### src/rtl/fifo_wr_arbiter.sv
// Round-robin arbiter merging four beat sources into one FIFO write port, bursts capped at MAX_BURST.
// Latency: an accepted beat is written to the FIFO one cycle after acceptance; one idle cycle between grants.
// Backpressure: f_prog_full or f_full deasserts s_ready for the granted source without releasing the grant.
module fifo_wr_arbiter #(
  parameter int MAX_BURST = 16
) (
  input  logic         clk,
  input  logic         rst_n,
  input  logic [3:0]   s_valid,
  input  logic [511:0] s_data,
  input  logic [3:0]   s_last,
  output logic [3:0]   s_ready,
  output logic [127:0] f_din,
  output logic [15:0]  f_dinp,
  output logic         f_wr_en,
  input  logic         f_full,
  input  logic         f_prog_full,
  output logic [3:0]   grant,
  output logic         ovf_err
);

  typedef enum logic {
    IDLE = 1'b0,
    XFER = 1'b1
  } state_t;

  localparam logic [7:0] MAX_CNT = 8'(MAX_BURST);

  state_t       state;
  logic [1:0]   gidx;
  logic [1:0]   rr_ptr;
  logic [7:0]   beat_cnt;

  logic         fifo_ok;
  logic         accept;
  logic         beat_last;
  logic         burst_end;
  logic [127:0] beat_data;
  logic         pick_vld;
  logic [1:0]   pick_idx;
  logic [1:0]   cand;

  // Only the owner is ever offered ready; the FIFO flags gate it combinationally.
  assign fifo_ok   = (state == XFER) && !f_prog_full && !f_full;
  assign s_ready   = grant & {4{fifo_ok}};
  assign accept    = |(s_valid & s_ready);
  assign beat_data = s_data[{gidx, 7'd0} +: 128];
  assign beat_last = s_last[gidx];
  assign burst_end = beat_last || ((beat_cnt + 8'd1) == MAX_CNT);

  // Round-robin pick: first valid source at or above rr_ptr, wrapping mod 4.
  // Scanning from the far end means the nearest requester is written last and wins.
  always_comb begin
    pick_vld = 1'b0;
    pick_idx = rr_ptr;
    cand     = rr_ptr;
    for (int k = 3; k >= 0; k--) begin
      cand = rr_ptr + 2'(k);
      if (s_valid[cand]) begin
        pick_vld = 1'b1;
        pick_idx = cand;
      end
    end
  end

  // Arbitration FSM with registered FIFO write port and sticky overflow flag.
  always_ff @(posedge clk or negedge rst_n) begin
    if (!rst_n) begin
      state    <= IDLE;
      grant    <= 4'd0;
      gidx     <= 2'd0;
      rr_ptr   <= 2'd0;
      beat_cnt <= 8'd0;
      f_wr_en  <= 1'b0;
      f_din    <= 128'd0;
      f_dinp   <= 16'd0;
      ovf_err  <= 1'b0;
    end else begin
      f_wr_en <= accept;
      if (accept) begin
        f_din  <= beat_data;
        f_dinp <= {13'd0, beat_last, gidx};
      end
      if (f_wr_en && f_full) begin
        ovf_err <= 1'b1;
      end
      case (state)
        IDLE: begin
          if (pick_vld) begin
            state    <= XFER;
            grant    <= 4'b0001 << pick_idx;
            gidx     <= pick_idx;
            beat_cnt <= 8'd0;
          end
        end
        XFER: begin
          if (accept) begin
            beat_cnt <= beat_cnt + 8'd1;
            if (burst_end) begin
              state  <= IDLE;
              grant  <= 4'd0;
              rr_ptr <= gidx + 2'd1;
            end
          end
        end
        default: state <= IDLE;
      endcase
    end
  end

endmodule

### config.mk
export PLATFORM = ihp-sg13g2
export DESIGN_NAME = fifo_wr_arbiter
export DESIGN_NICKNAME = d
export VERILOG_FILES = /design/src/rtl/fifo_wr_arbiter.sv
export SDC_FILE = /design/constraint.sdc
export NUM_CORES = 1
export LEC_CHECK = 0
export ABC_AREA = 1
export BUFFER_PORTS_ARGS = -buffer_cell sg13g2_buf_2
export CAP_MARGIN = 20
export CORE_UTILIZATION = 42
export DETAILED_ROUTE_END_ITERATION = 10
export GPL_TIMING_DRIVEN = 0
export PLACE_DENSITY = 0.86
export SYNTH_ARGS = -nofsm -noshare
export SYNTH_HDL_FRONTEND = slang
export SYNTH_SLANG_ARGS = --single-unit
### constraint.sdc
create_clock -name clk -period 1.2 [get_ports clk]
set_input_delay 0.24 -clock clk [delete_from_list [all_inputs] [get_ports clk]]
set_output_delay 0.24 -clock clk [all_outputs]
set_load 0.01 [all_outputs]
### ihp-sg13g2_excerpts/config.mk
# From ihp-sg13g2/config.mk (excerpt)
# The design's config.mk overrides what is set with ?=.
export DONT_USE_CELLS += \
sg13g2_lgcp_1 \
sg13g2_sighold \
sg13g2_slgcp_1 \
sg13g2_dfrbp_2
export IO_PLACER_V ?= Metal2
export IO_PLACER_H ?= Metal3
export MIN_ROUTING_LAYER    ?= Metal2
export MAX_ROUTING_LAYER    ?= Metal5
### ihp-sg13g2_excerpts/tech.lef
# From ihp-sg13g2/lef/sg13g2_tech.lef (excerpt)
LAYER Metal1
  TYPE ROUTING ;
  DIRECTION HORIZONTAL ;
  PITCH 0.42 ;
  WIDTH 0.16 ;
END Metal1
LAYER Metal2
  TYPE ROUTING ;
  DIRECTION VERTICAL ;
  PITCH 0.48 ;
  WIDTH 0.20 ;
END Metal2
LAYER Metal3
  TYPE ROUTING ;
  DIRECTION HORIZONTAL ;
  PITCH 0.42 ;
  WIDTH 0.20 ;
END Metal3
LAYER Metal4
  TYPE ROUTING ;
  DIRECTION VERTICAL ;
  PITCH 0.48 ;
  WIDTH 0.20 ;
END Metal4
LAYER Metal5
  TYPE ROUTING ;
  DIRECTION HORIZONTAL ;
  PITCH 0.42 ;
  WIDTH 0.20 ;
END Metal5
# From ihp-sg13g2/lef/sg13g2_stdcell.lef (excerpt)
SITE CoreSite
  CLASS CORE ;
  SIZE 0.48 BY 3.78 ;
END CoreSite
### ihp-sg13g2_excerpts/setRC.tcl
# From ihp-sg13g2/setRC.tcl (excerpt)
# Resistance in kohm and capacitance in pF, per um of wire. Final timing uses extracted values instead.
set_layer_rc -layer Metal2 -resistance 2.53519E-03 -capacitance 1.69121E-04
set_layer_rc -layer Metal3 -resistance 1.54329E-03 -capacitance 1.82832E-04
set_layer_rc -layer Metal4 -resistance 6.31424E-04 -capacitance 1.66454E-04
set_layer_rc -layer Metal5 -resistance 6.84051E-04 -capacitance 8.57431E-05
set_wire_rc -signal -resistance 2.07259E-03 -capacitance 1.73072E-04
set_wire_rc -clock -resistance 2.48603E-03 -capacitance 1.44812E-04
### ihp-sg13g2_excerpts/cells.lib
/* An excerpt, not the whole library; the values are those that the flow read. It holds, for a
   selection of cell families, the type with the most total area after synthesis (run 1). It also
   covers part of the worst setup path after synthesis (run 1). Delay tables are given for some arcs
   of that path, cut to the rows and columns near its slews and loads. Of an arc's conditions, only
   those that set its delay on the path are kept. Other cells, attributes and tables are omitted. */
/* ihp-sg13g2/lib/sg13g2_stdcell_typ_1p20V_25C.lib */
library (sg13g2_stdcell_typ_1p20V_25C) {
  delay_model : table_lookup;
  capacitive_load_unit (1,pf);
  leakage_power_unit : "1pW";
  time_unit : "1ns";
  voltage_unit : "1V";
  nom_temperature : 25;
  nom_voltage : 1.2;
  operating_conditions (sg13g2_stdcell_typ_1p20V_25C) {
    process : 1;
    temperature : 25;
    voltage : 1.2;
  }
  lu_table_template (TIMING_DELAY_7x7ds1) {
    variable_1 : input_net_transition;
    variable_2 : total_output_net_capacitance;
  }
  cell (sg13g2_a21oi_1) {
    area : 9.072;
    cell_leakage_power : 114.477;
    pin (Y) {
      direction : "output";
      function : "!((A1*A2)+B1)";
    }
    pin (A1) {
      direction : "input";
      capacitance : 0.00301392;
    }
    pin (A2) {
      direction : "input";
      capacitance : 0.00304949;
    }
    pin (B1) {
      direction : "input";
      capacitance : 0.00287829;
    }
  }
  cell (sg13g2_buf_8) {
    area : 23.5872;
    pin (X) {
      direction : "output";
      function : "A";
      timing () {
        related_pin : "A";
        timing_sense : positive_unate;
        timing_type : combinational;
        cell_rise (TIMING_DELAY_7x7ds1) {
          index_1 ("0.0186, 0.0966");
          index_2 ("0.001, 0.1872");
          values ( \
            "0.0558704, 0.128711", \
            "0.0936785, 0.167695" \
          );
        }
      }
    }
    pin (A) {
      direction : "input";
      capacitance : 0.00856578;
    }
  }
  cell (sg13g2_dfrbpq_1) {
    area : 48.9888;
    cell_leakage_power : 510.516;
    pin (Q) {
      direction : "output";
      function : "IQ";
    }
    pin (CLK) {
      direction : "input";
      capacitance : 0.00276968;
    }
    pin (D) {
      direction : "input";
      capacitance : 0.00141962;
    }
    pin (RESET_B) {
      direction : "input";
      capacitance : 0.00508666;
    }
    ff (IQ,IQN) {
      clear : "RESET_B'";
      clocked_on : "CLK";
      next_state : "D";
    }
  }
  cell (sg13g2_mux2_1) {
    area : 18.144;
    cell_leakage_power : 246.339;
    pin (X) {
      direction : "output";
      function : "(!S*A0)+(S*A1)";
      timing () {
        related_pin : "S";
        timing_sense : negative_unate;
        timing_type : combinational;
        when : "(A0 * !A1)";
        cell_fall (TIMING_DELAY_7x7ds1) {
          index_1 ("0.0186, 0.0966");
          index_2 ("0.001, 0.0234, 0.039");
          values ( \
            "0.138607, 0.204684, 0.240811", \
            "0.171992, 0.237997, 0.274246" \
          );
        }
      }
    }
    pin (A0) {
      direction : "input";
      capacitance : 0.00278055;
    }
    pin (A1) {
      direction : "input";
      capacitance : 0.00288461;
    }
    pin (S) {
      direction : "input";
      capacitance : 0.00505031;
    }
  }
  cell (sg13g2_nand2_1) {
    area : 7.2576;
    pin (Y) {
      direction : "output";
      function : "!(A*B)";
      timing () {
        related_pin : "A";
        timing_sense : negative_unate;
        timing_type : combinational;
        cell_rise (TIMING_DELAY_7x7ds1) {
          index_1 ("0.0186, 0.0966, 0.174");
          index_2 ("0.001, 0.0234, 0.039");
          values ( \
            "0.022718, 0.0868603, 0.130096", \
            "0.0437056, 0.129513, 0.174291", \
            "0.0541793, 0.163308, 0.213434" \
          );
        }
        cell_fall (TIMING_DELAY_7x7ds1) {
          index_1 ("0.0186, 0.0966, 0.174");
          index_2 ("0.001, 0.0234, 0.039");
          values ( \
            "0.0301493, 0.124142, 0.187883", \
            "0.0529312, 0.165599, 0.230177", \
            "0.0657727, 0.201198, 0.27019" \
          );
        }
      }
    }
    pin (A) {
      direction : "input";
      capacitance : 0.00288593;
    }
    pin (B) {
      direction : "input";
      capacitance : 0.00297812;
    }
  }
  cell (sg13g2_nand2b_2) {
    area : 14.5152;
    pin (Y) {
      direction : "output";
      function : "!(!A_N*B)";
      timing () {
        related_pin : "A_N";
        timing_sense : positive_unate;
        timing_type : combinational;
        cell_rise (TIMING_DELAY_7x7ds1) {
          index_1 ("0.0186, 0.0966, 0.174");
          index_2 ("0.001, 0.0468");
          values ( \
            "0.0679004, 0.13623", \
            "0.107314, 0.176272", \
            "0.133942, 0.204032" \
          );
        }
      }
    }
    pin (A_N) {
      direction : "input";
      capacitance : 0.00219968;
    }
    pin (B) {
      direction : "input";
      capacitance : 0.00561566;
    }
  }
  cell (sg13g2_nor2_2) {
    area : 10.8864;
    pin (Y) {
      direction : "output";
      function : "!(A+B)";
      timing () {
        related_pin : "B";
        timing_sense : negative_unate;
        timing_type : combinational;
        cell_rise (TIMING_DELAY_7x7ds1) {
          index_1 ("0.0186, 0.0966");
          index_2 ("0.001, 0.0234");
          values ( \
            "0.0310609, 0.0993172", \
            "0.0515849, 0.133242" \
          );
        }
      }
    }
    pin (A) {
      direction : "input";
      capacitance : 0.00580332;
    }
    pin (B) {
      direction : "input";
      capacitance : 0.00560432;
    }
  }
  cell (sg13g2_o21ai_1) {
    area : 9.072;
    cell_leakage_power : 126.64;
    pin (Y) {
      direction : "output";
      function : "!((A1+A2)*B1)";
    }
    pin (A1) {
      direction : "input";
      capacitance : 0.00337155;
    }
    pin (A2) {
      direction : "input";
      capacitance : 0.0033406;
    }
    pin (B1) {
      direction : "input";
      capacitance : 0.00320963;
    }
  }
}
# Use of the excerpt's cells after synthesis (run 1)
# cell n area_um2
set synth_cell_usage {}
lappend synth_cell_usage {dfrbpq_1 150 7348.3}
lappend synth_cell_usage {o21ai_1 397 3601.6}
lappend synth_cell_usage {mux2_1 128 2322.4}
lappend synth_cell_usage {a21oi_1 134 1215.6}
lappend synth_cell_usage {nand2_1 36 261.3}
lappend synth_cell_usage {nor2_2 9 98.0}
lappend synth_cell_usage {buf_8 3 70.8}
lappend synth_cell_usage {nand2b_2 1 14.5}
lappend synth_cell_usage {{other types (19)} 455 3425.6}
lappend synth_cell_usage {total 1313 18358.1}

# Cell delays on the worst setup path before layout (run 1)
# OpenSTA, ideal clock, no wires.
dict set report synth_launch {
  path_kind {input-to-reg}
  input_arrival_ns 0.2400
}
# cell arc edge_in_out in_slew_ns load_cap_pF arc_delay_ns out_arrival_ns
set synth_path_arcs {}
lappend synth_path_arcs {nand2b_2 A_N->Y rise->rise 0.0000 0.0148 0.0791 0.3191}
lappend synth_path_arcs {nor2b_2 A->Y rise->fall 0.0472 0.0128 0.0442 0.3633}
lappend synth_path_arcs {nand2_1 A->Y fall->rise 0.0383 0.0029 0.0340 0.3973}
lappend synth_path_arcs {nand2_1 A->Y rise->fall 0.0262 0.0055 0.0514 0.4487}
lappend synth_path_arcs {nor2_2 B->Y fall->rise 0.0450 0.0087 0.0631 0.5118}
lappend synth_path_arcs {buf_8 A->X rise->rise 0.0580 0.0374 0.0893 0.6011}
lappend synth_path_arcs {buf_4 A->X rise->rise 0.0336 0.0435 0.1137 0.7148}
lappend synth_path_arcs {buf_4 A->X rise->rise 0.0599 0.0510 0.1341 0.8489}
lappend synth_path_arcs {mux2_1 S->X rise->fall 0.0675 0.0014 0.1608 1.0097}
dict set report synth_capture {
  arrival_ns 1.0097
  required_time_ns 1.0781
  path_slack_ns 0.0684
}

==> results.tsv, run 1 <==
stage	metric	value	unit
status	status	finished with violations	
status	violations	fanout limit, setup timing	
die	rows	54	
die	start_util	0.4307	
grt	antenna_found_initial	0	
cts	cts_root_buf	buf_8	
timing	setup_viol	147	
setup_path	cp-start-kind	flip-flop	
cts	htreeDepth	5	
cts	cts.path.max_buffers	3	
logic_synthesis	syn_area	18360	µm²
routing	drt_iter0_drc	1614	
placed_design	io_buffers	664	
timing	layout_setup_ws	-0.1714	ns
cts	numClockSinks	150	
placed_design	preCtsSetupSlack	-1.058	ns
setup_path	cpMostUsedCell	nand2_1	
layout	nets	2766	
routing	firstDrtPassIters	5	
grt	grt_pass1_vias	13566	
timing	timing.final.crit_share	1.143	
run	drv_cap	0	
placed_design	place_hpwl	64.41	mm
routing	drtAntennaViolNets	0	
layout	fillers	1668	
timing	final_max_slew_viol_count	0	
die	num_tap_cells	0	
logic_synthesis	ys_types	27	
hold_path	hp-class	in2reg	
layout	drive_above_1_share	0.4431	
die	pin_count	678	
timing	tightest_slew	0.2608	ns
routing	detailroute.via_count	14563	
die	die_h	244.1	µm
routing	post-route-drc-count	0	
timing	skew	0.007097	ns
setup_path	path_cells	inv_4 -> nor3_2 -> nand3_1 -> nand2_1 -> nor2_2 -> buf_16 -> buf_16 -> nor2_2 -> nand2_2 -> nand3_1 -> buf_2 -> nand2_1 -> nand2_1	
setup_path	required	1.45	ns
cts	clk_latency	0.37	ns
timing	finalHoldViolCount	0	
timing	slew_headroom	0.8960	
setup_path	critPathMaxStageDelay	0.20	ns
timing	fin_crit	1.371	ns
setup_path	cpMaxStageDelayCell	dfrbpq_2	
cts	tritoncts	built	
power_and_ir_drop	p_per_area	454.2	nW/µm²
logic_synthesis	ys_warn_count	1	
setup_path	end_kind	flip-flop	
grt	grt_overflow	0	
timing	drv_fanout	1	
power_and_ir_drop	ir_drop	11.76	mV
logic_synthesis	synth_seq_cells	150	
timing	finalSetupTns	-12.50	ns
timing	rsz0062_at_grt	true	
layout	antenna_cells	0	
logic_synthesis	syn-mean-instance-area	13.98	µm²
logic_synthesis	syn_inst	1313	
power_and_ir_drop	leakage	1087	nW
layout	area_growth	70.07	%
grt	grt_usage	0.1705	
routing	wl_per_cell	37.74	µm
die	dieArea	59570	µm²
setup_path	worstPathMaxFanout	4	
cts	hold_buffers	0	
cts	cts_made_buffers	49	
die	coreArea	42620	µm²
grt	grt_start_max_net_pins	17	
cts	clk_pin_slew	0.03	ns
setup_path	crit_type	reg2reg	
setup_path	arrival	1.62	ns
timing	timing.fmax	729.2	MHz
routing	routed_wl	84.91	mm
placed_design	gp_congestion	0.6561	
die	die_w	244.1	µm
routing	avgViaCountPerCell	6.472	
logic_synthesis	ys_seq_area_frac	0.4003	
grt	grt_pass1_wl	111.8	mm
==> worst paths after layout <==
path,start,end,slack [ns],depth (start not counted)
min reg2reg,f_din[109],f_din[109],0.32,1
min,f_full,ovf_err,0.13,2
max,state,grant[3],-0.17,13
max in group asynchronous,rst_n,f_din[36],0.07,6
min in group asynchronous,rst_n,f_din[90],0.25,2
max reg2reg,state,grant[3],-0.17,13
==> per-stage QoR <==
stage               power (mW)  area (µm²)    util  hold WS, ns  std cells
floorplan                7.241       18450       -       0.2775       1325
global placement         7.998       24470  0.5741       0.2750       1989
detailed placement       8.069       25410  0.5963       0.2872       2119
CTS                      14.01       30290  0.7107      0.07415       2226
global route             14.48       31220  0.7326       0.1101       2250
finish                   14.18       31220  0.7326       0.1281       2250
==> layout by cell type, fill, tap and decap left out, types with 2 or more instances in the layout <==
cell        n
inv_8       2
nand3_1    10
nor2_2     19
nor2b_2     6
mux2_1    128
nor3_1      2
nor2b_1     7
inv_4       3
buf_4      29
nand4_1     4
o21ai_1   397
nor2_1     74
a21oi_1   118
inv_1     150
buf_1     113
nand2_2    20
buf_2     717
tielo      13
buf_8      98
dfrbpq_1  147
nand2_1    26
dfrbpq_2    3
xor2_1      3
buf_16     75
a21oi_2    16
nand2b_1   59
nor3_2      6
==> cell families (layout without fill, tap and decap cells) <==
| logic type | Yosys count | count (layout) | synth area share |
|---|---|---|---|
| buf+inv | 264 | 1189 | 0.09903 |
| other cells | 1 | 13 | 0.0003953 |
| xor+xnor | 4 | 4 | 0.003163 |
| simple gates | 234 | 234 | 0.1075 |
| mux | 128 | 128 | 0.1265 |
| flops | 150 | 150 | 0.4003 |
| compound gates | 532 | 532 | 0.2631 |
==> routing by layer <==
layer	vias to the layer above	GRT usage	wire [µm]
Metal5	-	0	221
Metal4	42	0.02149	9510
Metal3	1263	0.2649	36650
Metal2	6845	0.4122	38520
Metal1	6413	-	-
==> what timing repair did <==
item	4_1_cts	5_1_grt
setup buffers	52	29
setup endpoints to repair	152	152
hold endpoints to repair	0	0
pin swaps	36	17
gates resized for setup	410	78
==> critical path: cells and delay by family (launching register included) <==
family,cells,cell delay [ns]
and+or+nand+nor,9,0.73
buffers and inverters,4,0.30
DFF,1,0.20
==> power by group <==
| part | switching (mW) | internal [mW] | total [mW] |
|---|---|---|---|
| clock network | 1.95 | 3.98 | 5.93 |
| registers | 0.000715 | 6.74 | 6.74 |
| logic | 0.725 | 0.780 | 1.51 |
| total | 2.68 | 11.5 | 14.2 |
==> state kept, by name, summed over array words and instances, names as in the netlist <==
| signal | flops |
|---|---|
| f_din | 128 |
| beat_cnt | 8 |
| grant | 4 |
| f_dinp | 3 |
| gidx | 2 |
| rr_ptr | 2 |
| f_wr_en | 1 |
| ovf_err | 1 |
| state | 1 |
==> synthesized netlist by cell type <==
cell,n,area (µm²)
buf_4,9,130.6
nand4_1,4,43.55
nand2_1,36,261.3
nor2_1,84,609.6
a21oi_1,134,1216
buf_8,3,70.76
o21ai_1,397,3602
nor3_1,6,54.43
nand2_2,10,108.9
nand2b_1,59,535.2
buf_1,86,624.2
inv_4,3,32.66
nor2b_1,11,99.79
inv_1,142,772.9
nor2_2,9,97.98
tielo,1,7.258
a21o_1,1,12.70
buf_2,19,172.4
inv_2,2,14.52
mux2_1,128,2322
nand2b_2,1,14.52
nor2b_2,2,25.40
nor3_2,2,32.66
xnor2_1,1,14.52
dfrbpq_1,150,7348
xor2_1,3,43.55
nand3_1,10,90.72
==> cell type report <==
cell class              count  area (µm²)  share of cell area
plain buffers             114        2036             0.06520
clock buffers              49        1504             0.04818
clock inverters            10       54.43            0.001743
inverters                 147       872.7             0.02795
multi-input cells         898        9388              0.3007
flip-flops and latches    150        7354              0.2355
tie cells                  13       94.35            0.003022
repair buffers            869        9919              0.3177
Power figures use the tool's default switching activity.
==> run 2: changes to the inputs <==
--- a/config.mk
+++ b/config.mk
@@ -8,10 +8,10 @@
 export ABC_AREA = 1
 export BUFFER_PORTS_ARGS = -buffer_cell sg13g2_buf_2
 export CAP_MARGIN = 20
-export CORE_UTILIZATION = 42
+export CORE_UTILIZATION = 43
+export CTS_BUF_LIST = sg13g2_buf_8
 export DETAILED_ROUTE_END_ITERATION = 10
-export GPL_TIMING_DRIVEN = 0
-export PLACE_DENSITY = 0.86
+export PLACE_DENSITY = 0.88
 export SYNTH_ARGS = -nofsm -noshare
 export SYNTH_HDL_FRONTEND = slang
 export SYNTH_SLANG_ARGS = --single-unit
==> run 2 against run 1 <==
The flow still finishes with violations (fanout limit, setup timing). Maximum frequency grew 5.2%. Worst hold slack better by 0.033 ns. Combinational power fell by 12%. Clock power is 22% lower. Utilization is 7.2 points lower. Via count shrank 10%. Sequential power hardly changed. First-iteration DRC count down 39%. Setup slack better by 0.068 ns. Flip-flop and latch count did not move. Final cell count fell by 2.9%. Critical path type unchanged. Critical endpoint unchanged. Highest routed layer unchanged.
==> results.tsv, run 2 (same netlist as run 1, synthesis figures left out) <==
stage	metric	value	unit
status	status	finished with violations	
status	violations	fanout limit, setup timing	
routing	avgViaCountPerCell	6.000	
layout	drive_above_1_share	0.4080	
cts	cts_made_buffers	49	
grt	grt_overflow	0	
timing	drv_fanout	1	
placed_design	preCtsSetupSlack	-0.2739	ns
routing	post-route-drc-count	0	
placed_design	dp_cells	2115	
timing	slew_headroom	0.9023	
layout	top_register	f_din	
die	num_tap_cells	0	
cts	cts.path.max_buffers	3	
layout	largest_register_ffs	128	
die	die_h	241.6	µm
setup_path	end_kind	flip-flop	
power_and_ir_drop	leakage	1145	nW
cts	tritoncts	built	
hold_path	hp-class	in2reg	
setup_path	required	1.38	ns
cts	numClockSinks	150	
routing	route.metal3.wl	30.23	mm
power_and_ir_drop	ir_drop	10.34	mV
layout	layout_commonest_cell	buf_2	
routing	firstDrtPassIters	4	
die	start_util	0.4368	
setup_path	regToRegStartpoint	rr_ptr[0]	
power_and_ir_drop	power	12.70	mW
layout	final_cell_area	27780	µm²
power_and_ir_drop	p_per_area	457.3	nW/µm²
routing	wl_metal4	4.355	mm
die	die_w	241.6	µm
hold_path	hold_path_startpoint	f_full	
timing	worst_hold_slack	0.1611	ns
setup_path	path_cells	buf_8 -> xor2_1 -> nor2_2 -> nor2_1 -> nand2_2 -> nand3_1 -> nand3_1 -> nor2b_1 -> nand2_2 -> nand2_2	
timing	fin_crit	1.303	ns
grt	grt_pass1_vias	12503	
die	pin_count	678	
cts	htreeDepth	5	
cts	clk_latency	0.30	ns
setup_path	cp-start-kind	flip-flop	
setup_path	crit_type	reg2reg	
setup_path	arrival	1.48	ns
die	dieArea	58380	µm²
die	coreArea	42030	µm²
setup_path	cpMaxStageDelayCell	dfrbpq_2	
timing	finalHoldViolCount	0	
cts	cts_root_buf	buf_8	
timing	skew	0.006001	ns
cts	clk_pin_slew	0.03	ns
placed_design	dpl_cell_area	26220	µm²
routing	detailroute.via_count	13103	
placed_design	io_buffers	664	
routing	highest_layer	Metal5	
layout	multiInputGateArea	9264	µm²
run	drv_cap	0	
grt	grt_start_max_net_pins	17	
timing	timing.fmax	767.3	MHz
layout	area_growth	51.30	%
timing	final_max_slew_viol_count	0	
routing	drt-metal2-wl	31.65	mm
grt	grt_pass1_wl	93.11	mm
layout	reg_top3	f_din x128, beat_cnt x8, grant x4	
layout	antenna_cells	0	
grt	antenna_found_initial	0	
layout	fillers	2029	
setup_path	crit_start	rr_ptr[0]	
grt	grt_usage	0.1401	
layout	seqCellArea	7352	µm²
routing	wl_per_cell	30.35	µm
placed_design	place_hpwl	55.61	mm
layout	fin_util	0.6608	
timing	timing.final.crit_share	1.086	
timing	tightest_slew	0.2450	ns
timing	rsz0062_at_grt	true	
die	rows	54	
timing	setup_viol	22	
routing	drt_iter0_drc	978	
routing	drtAntennaViolNets	0	
timing	layout_setup_ws	-0.1032	ns
timing	finalSetupTns	-0.6899	ns
routing	routed_wl	66.28	mm
setup_path	worstPathMaxFanout	8	
layout	fin_cells	2184	
placed_design	gp_congestion	0.6616	
setup_path	critPathMaxStageDelay	0.23	ns
layout	nets	2700	
setup_path	cpMostUsedCell	nand2_2	
layout	final_cell_mix	727 x buf_2, 397 x o21ai_1, 152 x inv_1	
==> run 2: worst paths after layout <==
kind / end / slack [ns] / cells past startpoint
min: ovf_err / 0.16 / 2
min in group asynchronous: f_din[97] / 0.22 / 2
min reg2reg: f_dinp[0] / 0.29 / 2
max: grant[3] / -0.10 / 10
max in group asynchronous: f_din[113] / 0.60 / 4
max reg2reg: grant[3] / -0.10 / 10
==> run 2: worst max-delay path: cells and delay by family, from the launching register on <==
family	cells	cell delay (ns)
simple gates	8	0.71
buf+inv	1	0.10
flops	1	0.23
xor+xnor	1	0.13
==> run 2: report_power, final <==
| group | total [mW] | internal [mW] | switching, mW |
|---|---|---|---|
| registers | 6.75 | 6.75 | 0.000366 |
| clock network | 4.62 | 3.01 | 1.61 |
| logic | 1.33 | 0.689 | 0.642 |
| total | 12.7 | 10.4 | 2.26 |
==> run 2: what timing repair did <==
item	CTS	global route
gates resized for setup	13	40
setup buffers	3	10
endpoints found under the setup margin	22	91
hold buffers	0	0
pin swaps	5	13
==> run 2: final cells by class <==
| type | instances | area share |
|---|---|---|
| Multi-Input combinational cell | 898 | 0.3335 |
| Timing Repair Buffer | 917 | 0.3252 |
| Sequential cell | 150 | 0.2647 |
| Clock buffer | 49 | 0.04161 |
| Inverter | 147 | 0.02966 |
| Tie cell | 13 | 0.003397 |
| Clock inverter | 10 | 0.001960 |
==> run 2: routing by layer <==
layer   global-route usage  vias to the layer above
Metal1                   -                     6274
Metal4            0.007786                        6
Metal5                   0                        -
Metal2              0.3376                     6078
Metal3              0.2268                      745
==> run 3: changes to the inputs <==
==> constraint.sdc (replaced) <==
create_clock -name clk -period 1.1 [get_ports clk]
set_input_delay 0.22 -clock clk [delete_from_list [all_inputs] [get_ports clk]]
set_output_delay 0.22 -clock clk [all_outputs]
set_load 0.01 [all_outputs]
==> run 3 against run 2 <==
The flow still finishes with violations (fanout limit, setup timing). Combinational power up 16%. Global-route usage is 0.63 points higher. Final cell count is 2.6% higher. Wire length increased by 6.6%. Sequential share of layout area decreased by 1.7 points. Critical endpoint unchanged.
==> results.tsv, run 3 (same netlist as run 1, synthesis figures left out) <==
stage	metric	value	unit
status	status	finished with violations	
status	violations	fanout limit, setup timing	
power_and_ir_drop	swShare	0.1828	
setup_path	regToRegStartpoint	rr_ptr[0]	
cts	htreeDepth	5	
routing	drtAntennaViolNets	0	
power_and_ir_drop	leakage	1088	nW
die	dieArea	58380	µm²
setup_path	crit_type	reg2reg	
grt	antenna_found_initial	0	
placed_design	gp_congestion	0.6261	
cts	cts.path.max_buffers	3	
layout	antenna_cells	0	
timing	timing.fmax	760.7	MHz
grt	grt_usage	0.1464	
placed_design	dp_cells	2150	
timing	slew_headroom	0.9053	
timing	skew	0.009224	ns
power_and_ir_drop	power	13.99	mW
timing	fin_crit	1.315	ns
power_and_ir_drop	p_sw	2.558	mW
routing	post-route-drc-count	0	
placed_design	io_buffers	664	
timing	timing.final.crit_share	1.195	
power_and_ir_drop	seqPwrFrac	0.526	
timing	rsz0062_at_grt	true	
setup_path	cp-start-kind	flip-flop	
layout	top_register	f_din	
timing	worst_hold_slack	0.1284	ns
die	start_util	0.4368	
routing	firstDrtPassIters	5	
die	rows	54	
grt	grt_pass1_wl	96.97	mm
cts	numClockSinks	150	
run	drv_cap	0	
layout	largest_register_ffs	128	
cts	clk_latency	0.30	ns
layout	nets	2756	
routing	routed_wl	70.65	mm
grt	grt_start_max_net_pins	17	
timing	final_max_slew_viol_count	0	
setup_path	crit_start	rr_ptr[0]	
die	die_w	241.6	µm
layout	final_cell_mix	717 x buf_2, 397 x o21ai_1, 151 x inv_1	
timing	tightest_slew	0.2376	ns
layout	fillers	1823	
cts	clk_pin_slew	0.03	ns
layout	layout_commonest_cell	buf_2	
placed_design	dpl_cell_area	26970	µm²
routing	drt_iter0_drc	1199	
timing	setup_viol	145	
layout	fin_cells	2240	
power_and_ir_drop	comb_power_share	0.110	
timing	finalHoldViolCount	0	
die	num_tap_cells	0	
layout	reg_top3	f_din x128, beat_cnt x8, grant x4	
setup_path	end_kind	flip-flop	
routing	wl_per_cell	31.54	µm
placed_design	place_hpwl	57.28	mm
grt	grt_overflow	0	
routing	detailroute.via_count	13630	
hold_path	hp-class	in2async	
power_and_ir_drop	p_per_area	471.6	nW/µm²
die	die_h	241.6	µm
die	coreArea	42030	µm²
cts	cts_root_buf	buf_8	
cts	tritoncts	built	
layout	final_cell_area	29670	µm²
routing	avgViaCountPerCell	6.085	
layout	multiInputGateArea	9344	µm²
cts	hold_buffers	0	
cts	cts_made_buffers	49	
grt	grt_pass1_vias	12538	
layout	area_growth	61.60	%
power_and_ir_drop	p_int	11.43	mW
layout	seqCellArea	7354	µm²
setup_path	arrival	1.50	ns
die	pin_count	678	
power_and_ir_drop	p_clk_frac	0.364	
timing	layout_setup_ws	-0.2146	ns
setup_path	required	1.28	ns
setup_path	worstPathMaxFanout	8	
layout	drive_above_1_share	0.4263	
power_and_ir_drop	ir_drop	9.966	mV
timing	drv_fanout	1	
[run 3: cell types whose count changed in the layout (fill, tap and decap cells not counted), sizes merged]
cell,change
buf,+56
[run 3: power by group through the flow]
stage	Combinational (mW)	Sequential (mW)	Clock [mW]
final	1.54	7.36	5.10
after global routing	1.65	7.35	5.35
after CTS	1.47	7.36	5.06
after detailed placement	1.46	7.42	0
after global placement	1.40	7.42	0
after floorplan	0.475	7.42	0
[run 3: per-stage QoR]
| stage | utilization | TNS, ns | setup WS (ns) |
|---|---|---|---|
| floorplan | - | -2.123 | -0.01965 |
| global placement | 0.6405 | -12.65 | -0.1250 |
| detailed placement | 0.6417 | -21.64 | -0.3796 |
| CTS | 0.6868 | -8.336 | -0.1269 |
| global route | 0.7058 | -21.20 | -0.2700 |
| finish | 0.7058 | -11.08 | -0.2146 |
[run 3: layout make-up]
class | instances | area share
Multi-Input combinational cell | 898 | 0.3150
Tie cell | 13 | 0.003180
Sequential cell | 150 | 0.2479
Timing Repair Buffer | 973 | 0.3652
Clock inverter | 10 | 0.001835
Clock buffer | 49 | 0.03896
Inverter | 147 | 0.02795
[run 3: what timing repair did]
action                     CTS  global route
gates resized for setup     73            74
setup buffers               16            23
gates cloned                 0             0
setup endpoints to repair  148           152
hold endpoints to repair     0             0
pin swaps                   13            27
[run 3: worst max-delay path, stage by stage (launching register included)]
cell,delay [ns]
dfrbpq_2,0.25
buf_8,0.11
xor2_1,0.13
nor2_2,0.08
nor2_2,0.08
nand2_2,0.09
nand3_1,0.07
nand3_1,0.12
buf_1,0.11
nor2b_1,0.07
nand2_1,0.06
nand2_1,0.03
[run 3: path summary, 6_finish.rpt]
kind                         endpoint  slack (ns)  cells after the start
max                          grant[3]       -0.21                     11
min in group clk              ovf_err        0.16                      2
max reg2reg                  grant[3]       -0.21                     11
min reg2reg                 f_dinp[0]        0.28                      2
max in group asynchronous  f_din[116]        0.32                      5
min                         f_din[80]        0.13                      1
[run 3: layer usage]
layer   GRT usage  wire, µm
Metal2     0.3587     33670
Metal3     0.2303     31150
Metal4    0.01078      5742
Metal5          0        90
